--- config.mk ---
export PLATFORM = ihp-sg13g2
export DESIGN_NAME = dsc_slice_sched
export DESIGN_NICKNAME = d
export VERILOG_FILES = /design/src/rtl/dsc_pkg.sv /design/src/rtl/dsc_slice_sched.sv
export SDC_FILE = /design/constraint.sdc
export NUM_CORES = 1
export LEC_CHECK = 0
export ABC_AREA = 1
export BUFFER_PORTS_ARGS = -buffer_cell sg13g2_buf_2
export CAP_MARGIN = 20
export CORE_AREA = 18 18 217 220
export CTS_CLUSTER_SIZE = 4
export DETAILED_ROUTE_END_ITERATION = 16
export DIE_AREA = 0 0 235 238
export PLACE_DENSITY = 0.6
export SLEW_MARGIN = 20
export SYNTH_ARGS = -nofsm -noshare
export SYNTH_HDL_FRONTEND = slang
export SYNTH_SLANG_ARGS = --single-unit
--- constraint.sdc ---
create_clock -name clk -period 4.5 [get_ports clk]
set_clock_uncertainty 0.2 [all_clocks]
set_input_delay 0.9 -clock clk [delete_from_list [all_inputs] [get_ports clk]]
set_output_delay 0.9 -clock clk [all_outputs]
set_load 0.03 [all_outputs]
--- src/rtl/dsc_pkg.sv ---
// Shared types and constants for the DSC slice scheduler.
// The FSM state enum lives here so the scheduler and any tooling agree on it.
package dsc_pkg;

  localparam int DSC_DIM_W = 16;

  typedef enum logic [2:0] {
    IDLE  = 3'd0,
    CHK_W = 3'd1,
    CHK_H = 3'd2,
    ISSUE = 3'd3,
    DRAIN = 3'd4,
    ERR   = 3'd5
  } sched_state_t;

endpackage

--- src/rtl/dsc_slice_sched.sv ---
// DSC slice scheduler: validates the picture/slice tiling by repeated subtraction,
// then issues slice commands in raster order with a cap on outstanding slices.
module dsc_slice_sched
  import dsc_pkg::*;
#(
  parameter int DIM_W   = DSC_DIM_W,
  parameter int MAX_OUT = 2
) (
  input  logic             clk,
  input  logic             rst_n,
  input  logic             start,
  input  logic [DIM_W-1:0] pic_w,
  input  logic [DIM_W-1:0] pic_h,
  input  logic [DIM_W-1:0] slice_w,
  input  logic [DIM_W-1:0] slice_h,
  output logic             busy,
  output logic             cmd_valid,
  input  logic             cmd_ready,
  output logic [DIM_W-1:0] cmd_x,
  output logic [DIM_W-1:0] cmd_y,
  output logic [DIM_W-1:0] cmd_idx,
  output logic             cmd_last,
  input  logic             slice_done,
  output logic             frame_done,
  output logic             cfg_err
);

  localparam int CNT_W = $clog2(MAX_OUT + 1);
  localparam logic [CNT_W-1:0] MAX_CNT = CNT_W'(MAX_OUT);

  sched_state_t     state_reg, state_next;
  logic [DIM_W-1:0] pic_w_reg, pic_w_next;
  logic [DIM_W-1:0] pic_h_reg, pic_h_next;
  logic [DIM_W-1:0] slice_w_reg, slice_w_next;
  logic [DIM_W-1:0] slice_h_reg, slice_h_next;
  logic [DIM_W-1:0] rem_reg, rem_next;
  logic [DIM_W-1:0] cols_reg, cols_next;
  logic [DIM_W-1:0] rows_reg, rows_next;
  logic [DIM_W-1:0] x_reg, x_next;
  logic [DIM_W-1:0] y_reg, y_next;
  logic [DIM_W-1:0] idx_reg, idx_next;
  logic [CNT_W-1:0] out_cnt_reg, out_cnt_next;

  logic issuing;
  logic x_end;
  logic y_end;
  logic handshake;
  logic done_eff;

  assign issuing   = (state_reg == ISSUE);
  assign x_end     = ((x_reg + slice_w_reg) == pic_w_reg);
  assign y_end     = ((y_reg + slice_h_reg) == pic_h_reg);
  assign cmd_valid = issuing && (out_cnt_reg < MAX_CNT);
  assign handshake = cmd_valid && cmd_ready;
  // A completion with nothing outstanding is a stray pulse and must not underflow.
  assign done_eff  = slice_done && (out_cnt_reg != '0);

  assign busy       = (state_reg != IDLE);
  assign cfg_err    = (state_reg == ERR);
  assign frame_done = (state_reg == DRAIN) && (out_cnt_reg == '0);
  assign cmd_last   = issuing && x_end && y_end;
  assign cmd_x      = issuing ? x_reg   : '0;
  assign cmd_y      = issuing ? y_reg   : '0;
  assign cmd_idx    = issuing ? idx_reg : '0;

  always_comb begin
    state_next   = state_reg;
    pic_w_next   = pic_w_reg;
    pic_h_next   = pic_h_reg;
    slice_w_next = slice_w_reg;
    slice_h_next = slice_h_reg;
    rem_next     = rem_reg;
    cols_next    = cols_reg;
    rows_next    = rows_reg;
    x_next       = x_reg;
    y_next       = y_reg;
    idx_next     = idx_reg;
    out_cnt_next = out_cnt_reg;

    case (state_reg)
      IDLE: begin
        if (start) begin
          pic_w_next   = pic_w;
          pic_h_next   = pic_h;
          slice_w_next = slice_w;
          slice_h_next = slice_h;
          if ((pic_w == '0) || (pic_h == '0) || (slice_w == '0) || (slice_h == '0)) begin
            state_next = ERR;
          end else begin
            state_next = CHK_W;
            rem_next   = pic_w;
            cols_next  = '0;
          end
        end
      end
      // One subtraction per cycle stands in for a divider; a non-zero remainder
      // smaller than the slice means the picture does not tile exactly.
      CHK_W: begin
        if (rem_reg >= slice_w_reg) begin
          rem_next  = rem_reg - slice_w_reg;
          cols_next = cols_reg + DIM_W'(1);
          if (rem_reg == slice_w_reg) begin
            state_next = CHK_H;
            rem_next   = pic_h_reg;
            rows_next  = '0;
          end
        end else begin
          state_next = ERR;
        end
      end
      CHK_H: begin
        if (rem_reg >= slice_h_reg) begin
          rem_next  = rem_reg - slice_h_reg;
          rows_next = rows_reg + DIM_W'(1);
          if (rem_reg == slice_h_reg) begin
            state_next = ISSUE;
            x_next     = '0;
            y_next     = '0;
            idx_next   = '0;
          end
        end else begin
          state_next = ERR;
        end
      end
      ISSUE: begin
        if (handshake) begin
          idx_next = idx_reg + DIM_W'(1);
          if (x_end) begin
            x_next = '0;
            y_next = y_reg + slice_h_reg;
          end else begin
            x_next = x_reg + slice_w_reg;
          end
          if (cmd_last) begin
            state_next = DRAIN;
          end
        end
      end
      DRAIN: begin
        if (out_cnt_reg == '0) begin
          state_next = IDLE;
        end
      end
      ERR: begin
        state_next = IDLE;
      end
      default: begin
        state_next = IDLE;
      end
    endcase

    if (handshake && !done_eff) begin
      out_cnt_next = out_cnt_reg + CNT_W'(1);
    end else if (done_eff && !handshake) begin
      out_cnt_next = out_cnt_reg - CNT_W'(1);
    end
  end

  always_ff @(posedge clk or negedge rst_n) begin
    if (!rst_n) begin
      state_reg   <= IDLE;
      pic_w_reg   <= '0;
      pic_h_reg   <= '0;
      slice_w_reg <= '0;
      slice_h_reg <= '0;
      rem_reg     <= '0;
      cols_reg    <= '0;
      rows_reg    <= '0;
      x_reg       <= '0;
      y_reg       <= '0;
      idx_reg     <= '0;
      out_cnt_reg <= '0;
    end else begin
      state_reg   <= state_next;
      pic_w_reg   <= pic_w_next;
      pic_h_reg   <= pic_h_next;
      slice_w_reg <= slice_w_next;
      slice_h_reg <= slice_h_next;
      rem_reg     <= rem_next;
      cols_reg    <= cols_next;
      rows_reg    <= rows_next;
      x_reg       <= x_next;
      y_reg       <= y_next;
      idx_reg     <= idx_next;
      out_cnt_reg <= out_cnt_next;
    end
  end

endmodule

--- ihp-sg13g2_excerpts/config.mk ---
# Excerpt of ihp-sg13g2/config.mk
# The design's config.mk overrides what is set with ?=.
export DONT_USE_CELLS += \
sg13g2_lgcp_1 \
sg13g2_sighold \
sg13g2_slgcp_1 \
sg13g2_dfrbp_2
export MIN_ROUTING_LAYER    ?= Metal2
export MAX_ROUTING_LAYER    ?= Metal5
--- ihp-sg13g2_excerpts/tech.lef ---
# Excerpt of ihp-sg13g2/lef/sg13g2_tech.lef
LAYER Metal2
  TYPE ROUTING ;
  DIRECTION VERTICAL ;
  PITCH 0.48 ;
  WIDTH 0.20 ;
END Metal2
LAYER Metal3
  TYPE ROUTING ;
  DIRECTION HORIZONTAL ;
  PITCH 0.42 ;
  WIDTH 0.20 ;
END Metal3
LAYER Metal4
  TYPE ROUTING ;
  DIRECTION VERTICAL ;
  PITCH 0.48 ;
  WIDTH 0.20 ;
END Metal4
LAYER Metal5
  TYPE ROUTING ;
  DIRECTION HORIZONTAL ;
  PITCH 0.42 ;
  WIDTH 0.20 ;
END Metal5
# Excerpt of ihp-sg13g2/lef/sg13g2_stdcell.lef
SITE CoreSite
  CLASS CORE ;
  SIZE 0.48 BY 3.78 ;
END CoreSite
--- ihp-sg13g2_excerpts/setRC.tcl ---
# Excerpt of ihp-sg13g2/setRC.tcl
# Resistance in kohm and capacitance in pF, per um of wire. Final timing uses extracted values instead.
set_layer_rc -layer Metal2 -resistance 2.53519E-03 -capacitance 1.69121E-04
set_layer_rc -layer Metal3 -resistance 1.54329E-03 -capacitance 1.82832E-04
set_layer_rc -layer Metal4 -resistance 6.31424E-04 -capacitance 1.66454E-04
set_layer_rc -layer Metal5 -resistance 6.84051E-04 -capacitance 8.57431E-05
set_wire_rc -signal -resistance 2.07259E-03 -capacitance 1.73072E-04
set_wire_rc -clock -resistance 2.48603E-03 -capacitance 1.44812E-04
--- ihp-sg13g2_excerpts/cells.lib ---
/* An excerpt, not the whole library; the values are those that the flow read. It holds, for a
   selection of cell families, the type with the most instances after synthesis (run 1). Some cells
   of the worst setup path after synthesis (run 1) are included. Some of that path's arcs have their
   delay table, with only the index points near the path's slews and loads. Where several tables fit
   an arc's edges, the slowest sets its delay; tables that set no delay on this path are left out.
   The other tables are samples, cut to their first index points. Other cells, attributes and tables
   are omitted. */
/* ihp-sg13g2/lib/sg13g2_stdcell_typ_1p20V_25C.lib */
library (sg13g2_stdcell_typ_1p20V_25C) {
  delay_model : table_lookup;
  capacitive_load_unit (1,pf);
  leakage_power_unit : "1pW";
  time_unit : "1ns";
  voltage_unit : "1V";
  nom_temperature : 25;
  nom_voltage : 1.2;
  operating_conditions (sg13g2_stdcell_typ_1p20V_25C) {
    process : 1;
    temperature : 25;
    voltage : 1.2;
  }
  lu_table_template (TIMING_DELAY_7x7ds1) {
    variable_1 : input_net_transition;
    variable_2 : total_output_net_capacitance;
  }
  power_lut_template (passive_POWER_7x1ds1) {
    variable_1 : input_transition_time;
  }
  cell (sg13g2_a21oi_1) {
    area : 9.072;
    cell_leakage_power : 114.477;
    pin (Y) {
      direction : "output";
      function : "!((A1*A2)+B1)";
    }
    pin (A1) {
      direction : "input";
      capacitance : 0.00301392;
      rise_capacitance : 0.00298592;
      fall_capacitance : 0.00304192;
    }
    pin (A2) {
      direction : "input";
      capacitance : 0.00304949;
      rise_capacitance : 0.00309582;
      fall_capacitance : 0.00300316;
    }
    pin (B1) {
      direction : "input";
      capacitance : 0.00287829;
      rise_capacitance : 0.0029488;
      fall_capacitance : 0.00280779;
    }
  }
  cell (sg13g2_buf_4) {
    area : 14.5152;
    pin (X) {
      direction : "output";
      function : "A";
      timing () {
        related_pin : "A";
        timing_sense : positive_unate;
        timing_type : combinational;
        cell_fall (TIMING_DELAY_7x7ds1) {
          index_1 ("0.0186, 0.0966, 0.174");
          index_2 ("0.001, 0.0936");
          values ( \
            "0.0624446, 0.126646", \
            "0.0998451, 0.165055", \
            "0.124525, 0.191821" \
          );
        }
      }
    }
    pin (A) {
      direction : "input";
      capacitance : 0.00370215;
      rise_capacitance : 0.0038592;
      fall_capacitance : 0.00354511;
    }
  }
  cell (sg13g2_dfrbpq_1) {
    area : 48.9888;
    cell_leakage_power : 510.516;
    pin (Q) {
      direction : "output";
      function : "IQ";
      timing () {
        related_pin : "CLK";
        timing_sense : non_unate;
        timing_type : rising_edge;
        cell_rise (TIMING_DELAY_7x7ds1) {
          index_1 ("0.0186, 0.0966");
          index_2 ("0.001, 0.0234");
          values ( \
            "0.156312, 0.221556", \
            "0.193883, 0.259702" \
          );
        }
      }
    }
    pin (CLK) {
      direction : "input";
      capacitance : 0.00276968;
      rise_capacitance : 0.00296935;
      fall_capacitance : 0.00253673;
      internal_power () {
        rise_power (passive_POWER_7x1ds1) {
          index_1 ("0.0186, 0.0966");
          values ( \
            "0.0110468, 0.0106605" \
          );
        }
      }
    }
    pin (D) {
      direction : "input";
      capacitance : 0.00141962;
      rise_capacitance : 0.00140953;
      fall_capacitance : 0.00142972;
    }
    pin (RESET_B) {
      direction : "input";
      capacitance : 0.00508666;
      rise_capacitance : 0.00509659;
      fall_capacitance : 0.00507838;
    }
    ff (IQ,IQN) {
      clear : "RESET_B'";
      clocked_on : "CLK";
      next_state : "D";
    }
  }
  cell (sg13g2_inv_1) {
    area : 5.4432;
    cell_leakage_power : 63.0032;
    pin (Y) {
      direction : "output";
      function : "!(A)";
      timing () {
        related_pin : "A";
        timing_sense : negative_unate;
        timing_type : combinational;
        cell_fall (TIMING_DELAY_7x7ds1) {
          index_1 ("0.0186, 0.0966, 0.174");
          index_2 ("0.001, 0.0234, 0.039");
          values ( \
            "0.0198838, 0.0721482, 0.106608", \
            "0.0396842, 0.11785, 0.155482", \
            "0.0504068, 0.151895, 0.196172" \
          );
        }
      }
    }
    pin (A) {
      direction : "input";
      capacitance : 0.00286745;
      rise_capacitance : 0.0029192;
      fall_capacitance : 0.00281571;
    }
  }
  cell (sg13g2_nand2_1) {
    area : 7.2576;
    cell_leakage_power : 81.2456;
    pin (Y) {
      direction : "output";
      function : "!(A*B)";
      timing () {
        related_pin : "B";
        timing_sense : negative_unate;
        timing_type : combinational;
        cell_fall (TIMING_DELAY_7x7ds1) {
          index_1 ("0.0186, 0.0966");
          index_2 ("0.001, 0.0234, 0.039");
          values ( \
            "0.0350609, 0.128175, 0.191859", \
            "0.0596944, 0.16506, 0.229528" \
          );
        }
      }
    }
    pin (A) {
      direction : "input";
      capacitance : 0.00288593;
      rise_capacitance : 0.00292764;
      fall_capacitance : 0.00284422;
    }
    pin (B) {
      direction : "input";
      capacitance : 0.00297812;
      rise_capacitance : 0.00309603;
      fall_capacitance : 0.0028602;
    }
  }
  cell (sg13g2_nor2_1) {
    area : 7.2576;
    cell_leakage_power : 82.9235;
    pin (Y) {
      direction : "output";
      function : "!(A+B)";
    }
    pin (A) {
      direction : "input";
      capacitance : 0.00304068;
      rise_capacitance : 0.00301218;
      fall_capacitance : 0.00306918;
    }
    pin (B) {
      direction : "input";
      capacitance : 0.00291906;
      rise_capacitance : 0.00299277;
      fall_capacitance : 0.00284534;
    }
  }
  cell (sg13g2_nor3_1) {
    area : 9.072;
    pin (Y) {
      direction : "output";
      function : "!(A+B+C)";
      timing () {
        related_pin : "A";
        timing_sense : negative_unate;
        timing_type : combinational;
        cell_rise (TIMING_DELAY_7x7ds1) {
          index_1 ("0.0186, 0.0966");
          index_2 ("0.001, 0.0234, 0.039, 0.0648");
          values ( \
            "0.0767666, 0.275602, 0.412142, 0.637529", \
            "0.10234, 0.302984, 0.439952, 0.666129" \
          );
        }
      }
    }
    pin (A) {
      direction : "input";
      capacitance : 0.00301098;
      rise_capacitance : 0.00297013;
      fall_capacitance : 0.00305182;
    }
    pin (B) {
      direction : "input";
      capacitance : 0.00302226;
      rise_capacitance : 0.00301265;
      fall_capacitance : 0.00303188;
    }
    pin (C) {
      direction : "input";
      capacitance : 0.00289876;
      rise_capacitance : 0.00297618;
      fall_capacitance : 0.00282134;
    }
  }
  cell (sg13g2_xor2_1) {
    area : 14.5152;
    pin (X) {
      direction : "output";
      function : "(A^B)";
      timing () {
        related_pin : "B";
        timing_sense : positive_unate;
        timing_type : combinational;
        when : "!A";
        cell_fall (TIMING_DELAY_7x7ds1) {
          index_1 ("0.0186, 0.0966");
          index_2 ("0.001, 0.0234, 0.039");
          values ( \
            "0.0809645, 0.141876, 0.177067", \
            "0.112178, 0.174534, 0.210026" \
          );
        }
      }
    }
    pin (A) {
      direction : "input";
      capacitance : 0.00574527;
      rise_capacitance : 0.00581365;
      fall_capacitance : 0.00567688;
    }
    pin (B) {
      direction : "input";
      capacitance : 0.00513561;
      rise_capacitance : 0.00521677;
      fall_capacitance : 0.00505445;
    }
  }
}
# Word-level counts from Yosys, hierarchy flattened
# Cells that the tools add are included.
dict set report op_classes {
  n_addsub 7
  n_lt_le_gt_ge 3
  n_eq_ne 20
  mux 31
  n_reduce_logical 29
}
# operator count
set op_table {}
lappend op_table {{$mux W16} 15}
lappend op_table {{$pmux W16 S2} 3}
lappend op_table {{$eq A16 B16 Y1} 4}
lappend op_table {{$logic_not A16 Y1} 4}
lappend op_table {{$pmux W16 S3} 1}
lappend op_table {{$add A16 B16 Y16} 2}
lappend op_table {{$ge A16 B16 Y1} 2}
lappend op_table {{$sub A16 B16 Y16} 2}
lappend op_table {{$mux W3} 9}
lappend op_table {{$add A16 B1 Y16 const B} 1}
lappend op_table {{$pmux W3 S5} 1}
lappend op_table {{$ne A2 B2 Y1 const B} 6}
lappend op_table {{$reduce_and A5 Y1} 2}
lappend op_table {{$logic_and A1 B1 Y1} 8}
lappend op_table {{$eq A3 B2 Y1 const B} 2}
lappend op_table {{$eq A3 B3 Y1 const B} 2}
lappend op_table {{$ne A2 B1 Y1 const B} 3}
lappend op_table {{$ne A3 B3 Y1 const B} 2}
lappend op_table {{$reduce_and A6 Y1} 1}
lappend op_table {{$reduce_bool A2 Y1} 3}
lappend op_table {{$reduce_bool A3 Y1} 2}
lappend op_table {{$mux W2} 2}
lappend op_table {{$reduce_and A4 Y1} 1}
lappend op_table {{$eq A3 B1 Y1 const B} 1}
lappend op_table {{other kinds (8)} 11}
dict set report totals {
  ff_bits 133
  out_inout_bits 53
  elab_cells 100
}

# Longest topological paths before layout
# Gate-level depths: netlist (run 1).
dict set report depth {
  word_depth 7
  mapped_depth 28
  depth_no_buf 27
}

# Least setup slack after synthesis (run 1)
# Ideal clock, no wire load.
dict set report synth_path {
  kind {flip-flop to output port}
  startpoint {reg slice_w_reg[0]}
  endpoint {out cmd_last}
  arrival_time_ns 2.101
  slack_ns 1.299
  stages_incl_launch_ff 25
  n_path_buf 2
  path_cell_list {dfrbpq_1 > buf_8 > nand2_2 > o21ai_1 > nand2_1 > nand2_1 > nand2_1 > nand3_1 > nand3_1 > nand2_1 > nand3_1 > nor2b_1 > xor2_1 > nor2_1 > nand2_1 > nor2_1 > nand2_1 > nor2_1 > nand2_1 > nor2_1 > nand2_1 > nor2_2 > inv_1 > buf_4 > nor3_1}
}
dict set report synth_between {
  elab_chain_cells 4
}
# item line
set synth_rtl {}
lappend synth_rtl {{from (decl)} dsc_slice_sched.sv:34} ;# logic [DIM_W-1:0] slice_w_reg, slice_w_next;
lappend synth_rtl {{from (signal assigned)} dsc_slice_sched.sv:177} ;# slice_w_reg <= slice_w_next;
lappend synth_rtl {{$add A16 B16 Y16} dsc_slice_sched.sv:51} ;# assign x_end = ((x_reg + slice_w_reg) == pic_w_reg);
lappend synth_rtl {{$eq A16 B16 Y1} dsc_slice_sched.sv:51}
lappend synth_rtl {{$logic_and A1 B1 Y1 (2 in a row)} dsc_slice_sched.sv:61} ;# assign cmd_last = issuing && x_end && y_end;
lappend synth_rtl {{to (decl)} dsc_slice_sched.sv:22} ;# output logic cmd_last,
# No other way between the ends.

# Worst setup path in the final report (run 1)
# Same ends and word-level chain as after synthesis.

# Cells and area after synthesis (run 1), for the excerpt's cell types
# cell count total_area_um2
set synth_cells_by_type {}
lappend synth_cells_by_type {nand2_1 271 1966.8}
lappend synth_cells_by_type {nor2_1 222 1611.2}
lappend synth_cells_by_type {inv_1 157 854.6}
lappend synth_cells_by_type {dfrbpq_1 133 6515.5}
lappend synth_cells_by_type {a21oi_1 97 880.0}
lappend synth_cells_by_type {xor2_1 24 348.4}
lappend synth_cells_by_type {nor3_1 23 208.7}
lappend synth_cells_by_type {buf_4 1 14.5}
lappend synth_cells_by_type {{other types (27)} 406 4376.1}
lappend synth_cells_by_type {total 1334 16775.8}

# Slew, load and delay along the worst setup path after synthesis (run 1)
# Ideal clock, no wire load.
dict set report synth_path_start {
  kind {flip-flop to output port}
  launch_clk_at_ns 0.0000
}
# cell pins edges input_transition_ns load_cap_pF arc_delay_ns
set synth_path_arcs {}
lappend synth_path_arcs {dfrbpq_1 {CLK -> Q} {rise -> rise} 0.0000 0.0087 0.1698}
lappend synth_path_arcs {buf_8 {A -> X} {rise -> rise} 0.0467 0.0225 0.0780}
lappend synth_path_arcs {nand2_2 {A -> Y} {rise -> fall} 0.0260 0.0090 0.0476}
lappend synth_path_arcs {o21ai_1 {A1 -> Y} {fall -> rise} 0.0443 0.0081 0.1267}
lappend synth_path_arcs {nand2_1 {A -> Y} {rise -> fall} 0.1179 0.0028 0.0663}
lappend synth_path_arcs {nand2_1 {A -> Y} {fall -> rise} 0.0471 0.0080 0.0530}
lappend synth_path_arcs {nand2_1 {A -> Y} {rise -> fall} 0.0496 0.0057 0.0604}
lappend synth_path_arcs {nand3_1 {A -> Y} {fall -> rise} 0.0530 0.0088 0.0613}
lappend synth_path_arcs {nand3_1 {A -> Y} {rise -> fall} 0.0612 0.0058 0.0881}
lappend synth_path_arcs {nand2_1 {A -> Y} {fall -> rise} 0.0780 0.0059 0.0563}
lappend synth_path_arcs {nand3_1 {A -> Y} {rise -> fall} 0.0456 0.0077 0.0949}
lappend synth_path_arcs {nor2b_1 {B_N -> Y} {fall -> fall} 0.0909 0.0080 0.1070}
lappend synth_path_arcs {xor2_1 {B -> X} {fall -> fall} 0.0400 0.0031 0.0952}
lappend synth_path_arcs {nor2_1 {A -> Y} {fall -> rise} 0.0518 0.0031 0.0646}
lappend synth_path_arcs {nand2_1 {B -> Y} {rise -> fall} 0.0485 0.0028 0.0526}
lappend synth_path_arcs {nor2_1 {B -> Y} {fall -> rise} 0.0369 0.0029 0.0525}
lappend synth_path_arcs {nand2_1 {A -> Y} {rise -> fall} 0.0465 0.0028 0.0466}
lappend synth_path_arcs {nor2_1 {B -> Y} {fall -> rise} 0.0344 0.0029 0.0517}
lappend synth_path_arcs {nand2_1 {A -> Y} {rise -> fall} 0.0466 0.0028 0.0466}
lappend synth_path_arcs {nor2_1 {B -> Y} {fall -> rise} 0.0344 0.0031 0.0527}
lappend synth_path_arcs {nand2_1 {B -> Y} {rise -> fall} 0.0479 0.0055 0.0638}
lappend synth_path_arcs {nor2_2 {B -> Y} {fall -> rise} 0.0457 0.0116 0.0727}
lappend synth_path_arcs {inv_1 {A -> Y} {rise -> fall} 0.0694 0.0090 0.0575}
lappend synth_path_arcs {buf_4 {A -> X} {fall -> fall} 0.0429 0.0313 0.0952}
lappend synth_path_arcs {nor3_1 {A -> Y} {fall -> rise} 0.0391 0.0300 0.3406}
dict set report synth_path_end {
  arrival_time_ns 2.1014
  required_time_ns 3.4000
  slack_ns 1.2986
}

==> impl_metrics.tcl, run 1 <==
set metrics [dict create \
    via_count 8765 \
    leakage_nw 1370 \
    fmax_ghz 0.2585 \
    syn_nets 1403 \
    initial_utilization_pct 42.14 \
    vias_per_cell 5.710 \
    netlist_instances 1334 \
    rsz0062_at_grt "false" \
    cp.buffers_inverters 2 \
    end_kind "output port" \
    clk_latency_ns 0.37 \
    pwr-share-seq_pct 38.1 \
    p_comb_share_pct 39.1 \
    avgSynthCellArea_sq_um 12.58 \
    place_ws_ns 1.030 \
    grt_pass1_wl_um 58130 \
    clk_pin_slew_worst_paths_ns 0.02 \
    postRouteAntennaNets 0 \
    worstSetupPathType "register to output port" \
    drt_iter0_drc 386 \
    worst-path-max-fanout 5 \
    switching_share_pct 34.58 \
    drc 0 \
    drive_gt1_share_pct 14.79 \
    power_density_mw_per_mm2 335.4 \
    ctsRootBufferMaster "buf_8" \
    clk_path_buf_depth 3 \
    gr-total-overflow 0 \
    fp.coreArea_sq_mm 0.03981 \
    ys_seq_area_share_pct 38.84 \
    yosysTopAreaCellShare_pct 38.84 \
    finalSetupTns_ns 0 \
    io_pins 122 \
    cts_setup_buffers 0 \
    crit_family "simple AND/OR/NAND/NOR gates" \
    setup_slack_ns 0.6310 \
    placed_cell_area_sq_mm 0.01798 \
    yosys.area.top_type "dfrbpq_1" \
    drv_fanout 1 \
    hold_path_class "register to register" \
    nFillCells 2435 \
    required_ns 3.40 \
    grt_pass1_vias 8898 \
    peakVddDrop_mv 12.10 \
    die_x_um 235 \
    cts_resized 0 \
    synth_cell_type_count 35 \
    utilization_pct 49.01 \
    setup_violations 0 \
    place.port_buffers 121 \
    rows 53 \
    failed_checks "max-fanout violations" \
    cpMostUsedCell "nand2_1" \
    synth.area.top_cells "dfrbpq_1 39%, nand2_1 12%, nor2_1 9.6%" \
    antenna_found_initial 0 \
    final_area_sq_mm 0.01951 \
    critPathSlowestCell "dfrbpq_1" \
    gp_congestion 0.5090 \
    die_y_um 238 \
    grt_max_degree 17 \
    avgRoutedWirePerCell_um 24.52 \
    htree_levels 5 \
    clock-sinks 133 \
    numCtsBuffers 49 \
    power.switching_mw 2.263 \
    ys.flop_type "dfrbpq_1" \
    dp_hpwl_um 31360 \
    arrival_ns 2.77 \
    taps 0 \
    cts_tree "built" \
    period_share_pct 85.98 \
    postCtsHoldBufs 0 \
    hold_viol 0 \
    detail_route.first_pass.iterations 4 \
    r2r_setup_slack_ns 1.49 \
    slew_headroom_pct 71.07 \
    drv_cap 0 \
    tightest_slew_ns 0.7253 \
    finalMaxSlewViolations 0 \
    syn_to_final_growth_pct 16.30 \
    power_frac_clock_pct 22.8 \
    crit_chain "nand2_2 > o21ai_1 > nand2_1 > nand2_1 > nand2_1 > nand3_1 > nand3_1 > nand2_1 > nand3_1 > nor2b_1 > xor2_1 > nor2_1 > nand2_1 > nor2_1 > nand2_1 > nor2_1 > nand2_1 > nor2_1 > nand2_1 > nor2_2 > inv_1 > nor3_1 > buf_2" \
    critPathLaunchType "register" \
    cpPeakStageDelay_ns 0.25 \
    outcome "complete, but fails checks" \
    internal_power_mw 4.279 \
    antenna_cells 0 \
    synth_area_sq_mm 0.01678 \
    fin_nets 1601 \
    routed_wl_um 37640 \
    synth_seq_cells 133 \
    track_usage_pct 8.952 \
    ys_warn_count 1 \
    dieArea_sq_mm 0.05593 \
    fin_crit_ns 3.869 \
]
==> worst reg2reg max path: stages (launching register included) <==
cell and delay [ns]:
dfrbpq_1 0.25, nand2_2 0.08, o21ai_1 0.16, nand2_1 0.08, nand2_1 0.06, nand2_1 0.08
nand3_1 0.07, nand3_1 0.10, nand2_1 0.07, nand3_1 0.11, nor2b_1 0.12, xor2_1 0.10
nor2_1 0.07, nand2_1 0.07, nor2_1 0.07, nand2_1 0.05, nor2_1 0.07, nand2_1 0.06
nor2_1 0.07, nand2_1 0.07, nor2_2 0.09, inv_1 0.13, nor2_2 0.09, buf_1 0.20
buf_1 0.22, nand2b_1 0.10, nand2_1 0.05
==> per-layer routing <==
layer | track usage [%] | routed length [um] | up-vias
Metal2 | 20.44 | 18470 | 3878
Metal1 | - | - | 4725
Metal5 | 0 | 5 | -
Metal3 | 15.74 | 18070 | 160
Metal4 | 0 | 1083 | 2
==> power by group through the flow <==
stage / logic, mW / registers, mW / clock network, mW
after floorplan: 2.05 / 2.40 / 0
after global placement: 2.48 / 2.50 / 0
after detailed placement: 2.52 / 2.51 / 0
after CTS: 2.54 / 2.50 / 1.51
after global routing: 2.91 / 2.54 / 1.57
final: 2.56 / 2.49 / 1.49
==> metrics by stage <==
step | hold WS (ns) | cells | total power, mW
after floorplan | 0.07583 | 1334 | 4.446
after global placement | 0.08753 | 1481 | 4.985
after detailed placement | 0.09173 | 1481 | 5.032
after CTS | 0.09921 | 1535 | 6.552
after global routing | 0.1179 | 1535 | 7.019
final | 0.09820 | 1535 | 6.543
==> path summary, 6_finish.rpt <==
path | start | to | cells after the start
worst max-delay path | slice_w_reg[0] | cmd_last | 23
worst min-delay path | y_reg[6] | y_reg[6] | 2
worst max register to register | slice_w_reg[0] | y_reg[5] | 26
worst min register to register | y_reg[6] | y_reg[6] | 2
max in group asynchronous | rst_n | pic_w_reg[0] | 5
min in group asynchronous | rst_n | slice_w_reg[14] | 1
==> cells in the final DEF, fill, tap and decap left out <==
cell	instances
a21o_1	4
inv_8	1
inv_1	162
nor4_1	18
inv_2	14
buf_2	121
and2_2	2
nand2_2	12
o21ai_1	63
nand2b_2	2
nand2b_1	19
and2_1	4
dfrbpq_1	133
nor3_2	6
buf_8	33
nor2b_1	35
or4_1	1
nor2_2	11
a21oi_1	97
a22oi_1	5
xor2_1	24
nor2_1	222
buf_16	16
nor2b_2	1
nand2_1	271
a21oi_2	1
nand4_1	9
nand3_1	83
nand3b_1	3
nor4_2	1
xnor2_1	47
mux2_1	24
inv_4	6
buf_1	61
nor3_1	23
==> synth_stat cells, types with 9 or more instances <==
cell type  count
nand2_1      271
nor2_1       222
inv_1        157
dfrbpq_1     133
a21oi_1       97
nand3_1       83
o21ai_1       63
xnor2_1       47
nor2b_1       35
buf_1         24
mux2_1        24
xor2_1        24
nor3_1        23
nand2b_1      19
nor4_1        18
inv_2         14
nand2_2       12
nor2_2        11
nand4_1        9
==> logic make-up after synthesis <==
family / count (synthesis) / share of synthesized area (%)
buffers and inverters: 213 / 8.209
xor gates and xnor gates: 71 / 6.143
and+or+nand+nor: 723 / 34.85
muxes: 24 / 2.596
AOI/OAI and AO/OA: 170 / 9.365
DFF: 133 / 38.84
==> final cells by class <==
| type | instances | area [sq um] | area share, % |
|---|---|---|---|
| inverters | 178 | 1040 | 5.329 |
| repair buffers | 182 | 1540 | 7.896 |
| clock buffers | 49 | 1504 | 7.710 |
| multi-input cells | 988 | 8883 | 45.53 |
| flip-flops and latches | 133 | 6516 | 33.40 |
| clock inverters | 5 | 27.22 | 0.1395 |
Note: power is estimated with default switching activity, not from simulation.
==> run 2, diff against run 1 <==
--- a/config.mk
+++ b/config.mk
@@ -13,6 +13,7 @@
 export DETAILED_ROUTE_END_ITERATION = 16
 export DIE_AREA = 0 0 235 238
 export PLACE_DENSITY = 0.6
+export REMOVE_ABC_BUFFERS = 1
 export SLEW_MARGIN = 20
 export SYNTH_ARGS = -nofsm -noshare
 export SYNTH_HDL_FRONTEND = slang
==> run 2 against run 1 <==
- register-to-register slack gained 0.04 ns
- via count shrank 0.84%
- combinational power is essentially flat
- critical endpoint unchanged
- the flow still finishes with violations (max-fanout violations)
==> impl_metrics.tcl, run 2 (same netlist as run 1, synthesis figures left out) <==
set metrics [dict create \
    tightest_slew_ns 0.4165 \
    crit_start "slice_w_reg[0]" \
    detail_route.first_pass.iterations 5 \
    antenna_cells 0 \
    place.port_buffers 121 \
    fmax_ghz 0.2607 \
    period_share_pct 85.22 \
    cts_setup_buffers 0 \
    fin_nets 1602 \
    nFillCells 2470 \
    clock-sinks 133 \
    vias_per_cell 5.658 \
    hold_start "y_reg[7]" \
    grt_pass1_vias 8855 \
    syn_to_final_growth_pct 16.34 \
    crit_chain "nand2_2 > o21ai_1 > nand2_1 > nand2_1 > nand2_1 > nand3_1 > nand3_1 > nand2_1 > nand3_1 > nor2b_1 > xor2_1 > nor2_1 > nand2_1 > nor2_1 > nand2_1 > nor2_1 > nand2_1 > nor2_1 > nand2_1 > nor2_2 > inv_1 > nor3_1 > buf_2" \
    r2r_end "y_reg[0]" \
    top_layer "Metal5" \
    fp.coreArea_sq_mm 0.03981 \
    route.metal3.wl_um 17240 \
    critPathSlowestCell "dfrbpq_1" \
    peakVddDrop_mv 9.445 \
    reg2reg_depth 26 \
    clk_path_buf_depth 3 \
    fin_crit_ns 3.835 \
    die_x_um 235 \
    critPathLaunchType "register" \
    rows 53 \
    cpPeakStageDelay_ns 0.24 \
    taps 0 \
    dp_hpwl_um 31440 \
    drt_iter0_drc 365 \
    r2r_setup_slack_ns 1.53 \
    metal4_length_um 1297 \
    r2r-start "slice_w_reg[0]" \
    final_common_cell "nand2_1" \
    avgRoutedWirePerCell_um 24.45 \
    fin_cells 1536 \
    end_kind "output port" \
    numCtsBuffers 49 \
    via_count 8691 \
    metal2_length_um 19000 \
    postCtsHoldBufs 0 \
    drc 0 \
    grt_max_degree 17 \
    routed_wl_um 37550 \
    final_cell_mix "271 x nand2_1, 222 x nor2_1, 162 x inv_1" \
    drive_gt1_share_pct 14.78 \
    postRouteAntennaNets 0 \
    dieArea_sq_mm 0.05593 \
    required_ns 3.40 \
    track_usage_pct 8.952 \
    outcome "complete, but fails checks" \
    arrival_ns 2.74 \
    hold_viol 0 \
    clk_latency_ns 0.37 \
    endpoint "cmd_last" \
    finalMaxSlewViolations 0 \
    ctsRootBufferMaster "buf_8" \
    drv_cap 0 \
    finalSetupTns_ns 0 \
    hold_path_class "register to register" \
    slew_headroom_pct 83.39 \
    setup_violations 0 \
    antenna_found_initial 0 \
    io_pins 122 \
    leakage_nw 1358 \
    place_ws_ns 1.042 \
    cts_resized 0 \
    dp.cells 1482 \
    gp_congestion 0.4905 \
    power_density_mw_per_mm2 335.0 \
    setup_slack_ns 0.6649 \
    gr-total-overflow 0 \
    clk_pin_slew_worst_paths_ns 0.03 \
    cts_tree "built" \
    cpMostUsedCell "nand2_1" \
    failed_checks "max-fanout violations" \
    htree_levels 5 \
    worst-path-max-fanout 5 \
    worstSetupPathType "register to output port" \
    rsz0062_at_grt "false" \
    grt_pass1_wl_um 57980 \
    drv_fanout 1 \
    die_y_um 238 \
    initial_utilization_pct 42.14 \
]
==> run 2: where the power goes <==
| part | internal (mW) | switching (mW) | total (mW) |
|---|---|---|---|
| clock network | 1.06 | 0.441 | 1.50 |
| logic | 1.01 | 1.54 | 2.55 |
| registers | 2.22 | 0.276 | 2.49 |
==> run 2: through the flow <==
stage                     power (mW)  hold WS, ns  cell area (sq um)  utilization, %
after floorplan                4.444      0.07589              16440               -
after global placement         4.997      0.09039              17990           45.18
after detailed placement       5.038      0.09710              17990           45.18
after CTS                      6.561       0.1053              19520           49.02
after global routing           7.014       0.1209              19520           49.02
final                          6.539       0.1007              19520           49.02
==> run 2: worst max-delay path, delay by kind of cell, from the launching register on <==
kind	cells	cell delay (ns)
and+or+nand+nor	19	1.56
buffers and inverters	2	0.29
DFF	1	0.24
AOI/OAI and AO/OA	1	0.14
xor gates and xnor gates	1	0.10
==> run 2: final cells by class <==
| class | instances | area (sq um) | share of cell area (%) |
|---|---|---|---|
| clock buffer | 49 | 1504 | 7.707 |
| sequential | 133 | 6516 | 33.38 |
| inverter | 178 | 1040 | 5.327 |
| timing repair buffer | 183 | 1548 | 7.930 |
| multi-input combinational | 988 | 8883 | 45.51 |
| clock inverter | 5 | 27.22 | 0.1394 |
==> run 2: layer usage <==
metal / vias to the layer above / track usage [%]
Metal1: 4735 / -
Metal2: 3794 / 20.97
Metal3: 158 / 15.16
Metal4: 4 / 0.1984
Metal5: - / 0
==> run 2: worst min-delay path by stage <==
stage / cells past startpoint / slack, ns / to
4_1_cts: 2 / 0.11 / y_reg[13]
2_1_floorplan: 2 / 0.08 / y_reg[6]
3_5_place_dp: 2 / 0.1 / y_reg[7]
5_1_grt: 2 / 0.12 / idx_reg[11]
3_3_place_gp: 2 / 0.09 / y_reg[6]
6_report: 2 / 0.10 / y_reg[7]
==> run 3, diff against run 2 <==
--- a/config.mk
+++ b/config.mk
@@ -8,11 +8,11 @@
 export ABC_AREA = 1
 export BUFFER_PORTS_ARGS = -buffer_cell sg13g2_buf_2
 export CAP_MARGIN = 20
-export CORE_AREA = 18 18 217 220
+export CORE_AREA = 18 18 279 282
 export CTS_CLUSTER_SIZE = 4
 export DETAILED_ROUTE_END_ITERATION = 16
-export DIE_AREA = 0 0 235 238
-export PLACE_DENSITY = 0.6
+export DIE_AREA = 0 0 297 300
+export PLACE_DENSITY = 0.38
 export REMOVE_ABC_BUFFERS = 1
 export SLEW_MARGIN = 20
 export SYNTH_ARGS = -nofsm -noshare
==> run 3 against run 2 <==
- the run still ends with max-fanout violations unresolved
- setup slack worse by 0.044 ns
- largest power group unchanged
- final area is essentially flat
- critical path type unchanged
- via count decreased by 0.49%
- clock-buffer cell count is the same
- routed wire length is 19% higher
- maximum frequency down 1.1%
- core utilization is 20 points lower
- final cell count about the same
- sequential share of layout area hardly changed
- combinational power about the same
==> impl_metrics.tcl, run 3 (same netlist as run 1, synthesis figures left out) <==
set metrics [dict create \
    switching_share_pct 35.28 \
    end_kind "output port" \
    dp_hpwl_um 37570 \
    dieArea_sq_mm 0.08910 \
    peakVddDrop_mv 5.489 \
    gp_congestion 0.4857 \
    cts_tree "built" \
    cts_resized 0 \
    fin_cells 1535 \
    leakage_nw 3100 \
    crit_family "simple AND/OR/NAND/NOR gates" \
    finalMaxSlewViolations 0 \
    worstSetupPathType "register to output port" \
    antenna_cells 0 \
    drc 0 \
    routed_wl_um 44830 \
    slew_headroom_pct 81.11 \
    cpMostUsedCell "nand2_1" \
    syn_to_final_growth_pct 16.30 \
    clk_pin_slew_worst_paths_ns 0.03 \
    detail_route.first_pass.iterations 4 \
    die_y_um 300 \
    period_share_pct 86.20 \
    utilization_pct 28.70 \
    taps 0 \
    required_ns 3.40 \
    outcome "complete, but fails checks" \
    avgRoutedWirePerCell_um 29.21 \
    setup_violations 0 \
    htree_levels 5 \
    drive_gt1_share_pct 14.79 \
    ctsRootBufferMaster "buf_8" \
    critPathSlowestCell "dfrbpq_1" \
    internal_power_mw 4.277 \
    place.port_buffers 121 \
    gr-total-overflow 0 \
    rows 69 \
    power.switching_mw 2.333 \
    drt_iter0_drc 388 \
    hold_viol 0 \
    track_usage_pct 6.665 \
    grt_pass1_wl_um 66080 \
    rsz0062_at_grt "false" \
    power_density_mw_per_mm2 338.9 \
    grt_pass1_vias 9045 \
    io_pins 122 \
    fmax_ghz 0.2578 \
    worst-path-max-fanout 5 \
    holdWs_ns 0.09898 \
    vias_per_cell 5.634 \
    antenna_found_initial 0 \
    final_cell_mix "271 x nand2_1, 222 x nor2_1, 162 x inv_1" \
    postRouteAntennaNets 0 \
    failed_checks "max-fanout violations" \
    critPathLaunchType "register" \
    via_count 8648 \
    seqCellArea_sq_mm 0.006516 \
    hold_path_class "register to register" \
    p_total_mw 6.613 \
    numCtsBuffers 49 \
    clk_latency_ns 0.38 \
    p_comb_share_pct 39.1 \
    nFillCells 4763 \
    tightest_slew_ns 0.4736 \
    dp.cells 1481 \
    pwr-share-seq_pct 37.8 \
    power_frac_clock_pct 23.1 \
    fp.coreArea_sq_mm 0.06798 \
    drv_cap 0 \
    clock-sinks 133 \
    finalSetupTns_ns 0 \
    multi_input_area_sq_mm 0.008883 \
    fin_nets 1601 \
    crit_chain "nand2_2 > o21ai_1 > nand2_1 > nand2_1 > nand2_1 > nand3_1 > nand3_1 > nand2_1 > nand3_1 > nor2b_1 > xor2_1 > nor2_1 > nand2_1 > nor2_1 > nand2_1 > nor2_1 > nand2_1 > nor2_1 > nand2_1 > nor2_2 > inv_1 > nor3_1 > buf_2" \
    postCtsHoldBufs 0 \
    clk_path_buf_depth 3 \
    cpPeakStageDelay_ns 0.24 \
    initial_utilization_pct 24.68 \
    drv_fanout 1 \
    cp.buffers_inverters 2 \
    arrival_ns 2.78 \
    grt_max_degree 17 \
    final_common_cell "nand2_1" \
    die_x_um 297 \
    fin_crit_ns 3.879 \
    cts_setup_buffers 0 \
]
-- run 3: changes by cell type in the layout (fill, tap and decap cells not counted), sizes merged --
cell,previous run,this run
buf,232,231
-- run 3: path summary, 6_finish.rpt --
check	cells past startpoint	startpoint	slack [ns]	to
min	2	y_reg[13]	0.1	y_reg[13]
min in group asynchronous	1	rst_n	0.62	slice_w_reg[3]
max in group asynchronous	5	rst_n	2.44	x_reg[13]
min reg2reg	2	y_reg[13]	0.1	y_reg[13]
max reg2reg	23	slice_w_reg[1]	1.39	rem_reg[10]
max	23	slice_w_reg[0]	0.62	cmd_last
-- run 3: final cells by class --
class | count | area share, %
multi-input combinational | 988 | 45.53
sequential | 133 | 33.40
timing repair buffer | 182 | 7.896
clock buffer | 49 | 7.710
inverter | 178 | 5.329
clock inverter | 5 | 0.1395
-- run 3: worst register-to-register path, stage delays in order (launching register included) --
cell and delay (ns):
dfrbpq_1 0.21, xor2_1 0.14, inv_1 0.09, a21oi_1 0.11, nor2_1 0.07, a21oi_1 0.07, a21oi_1 0.16, nand2_1 0.10
nand3_1 0.07, nand2_1 0.08, nand2_1 0.05, nand2_1 0.08, o21ai_1 0.18, nand3_1 0.15, nand2_1 0.09, nor2_1 0.07
nor2_1 0.07, nand2_1 0.06, inv_1 0.05, nand2_1 0.21, inv_1 0.25, buf_1 0.23, o21ai_1 0.08, o21ai_1 0.06
-- run 3: per-stage QoR --
| step | worst slack (ns) | cell area, sq um |
|---|---|---|
| floorplan | 0.6946 | 16440 |
| global placement | 0.9615 | 17980 |
| detailed placement | 0.9735 | 17980 |
| finish | 0.6210 | 19510 |
| CTS | 0.5344 | 19510 |
| global route | 0.1403 | 19510 |
-- run 3: metal layers --
layer	global-route usage [%]	wire, um
Metal3	11.48	21210
Metal5	0	6
Metal2	15.60	23180
Metal4	0	430
-- run 3: power groups by stage --
stage | clock (mW) | combinational [mW] | sequential [mW]
after floorplan | 0 | 2.04 | 2.41
after CTS | 1.55 | 2.59 | 2.51
after global placement | 0 | 2.58 | 2.52
after global routing | 1.61 | 2.95 | 2.56
after detailed placement | 0 | 2.58 | 2.52
final | 1.53 | 2.58 | 2.50
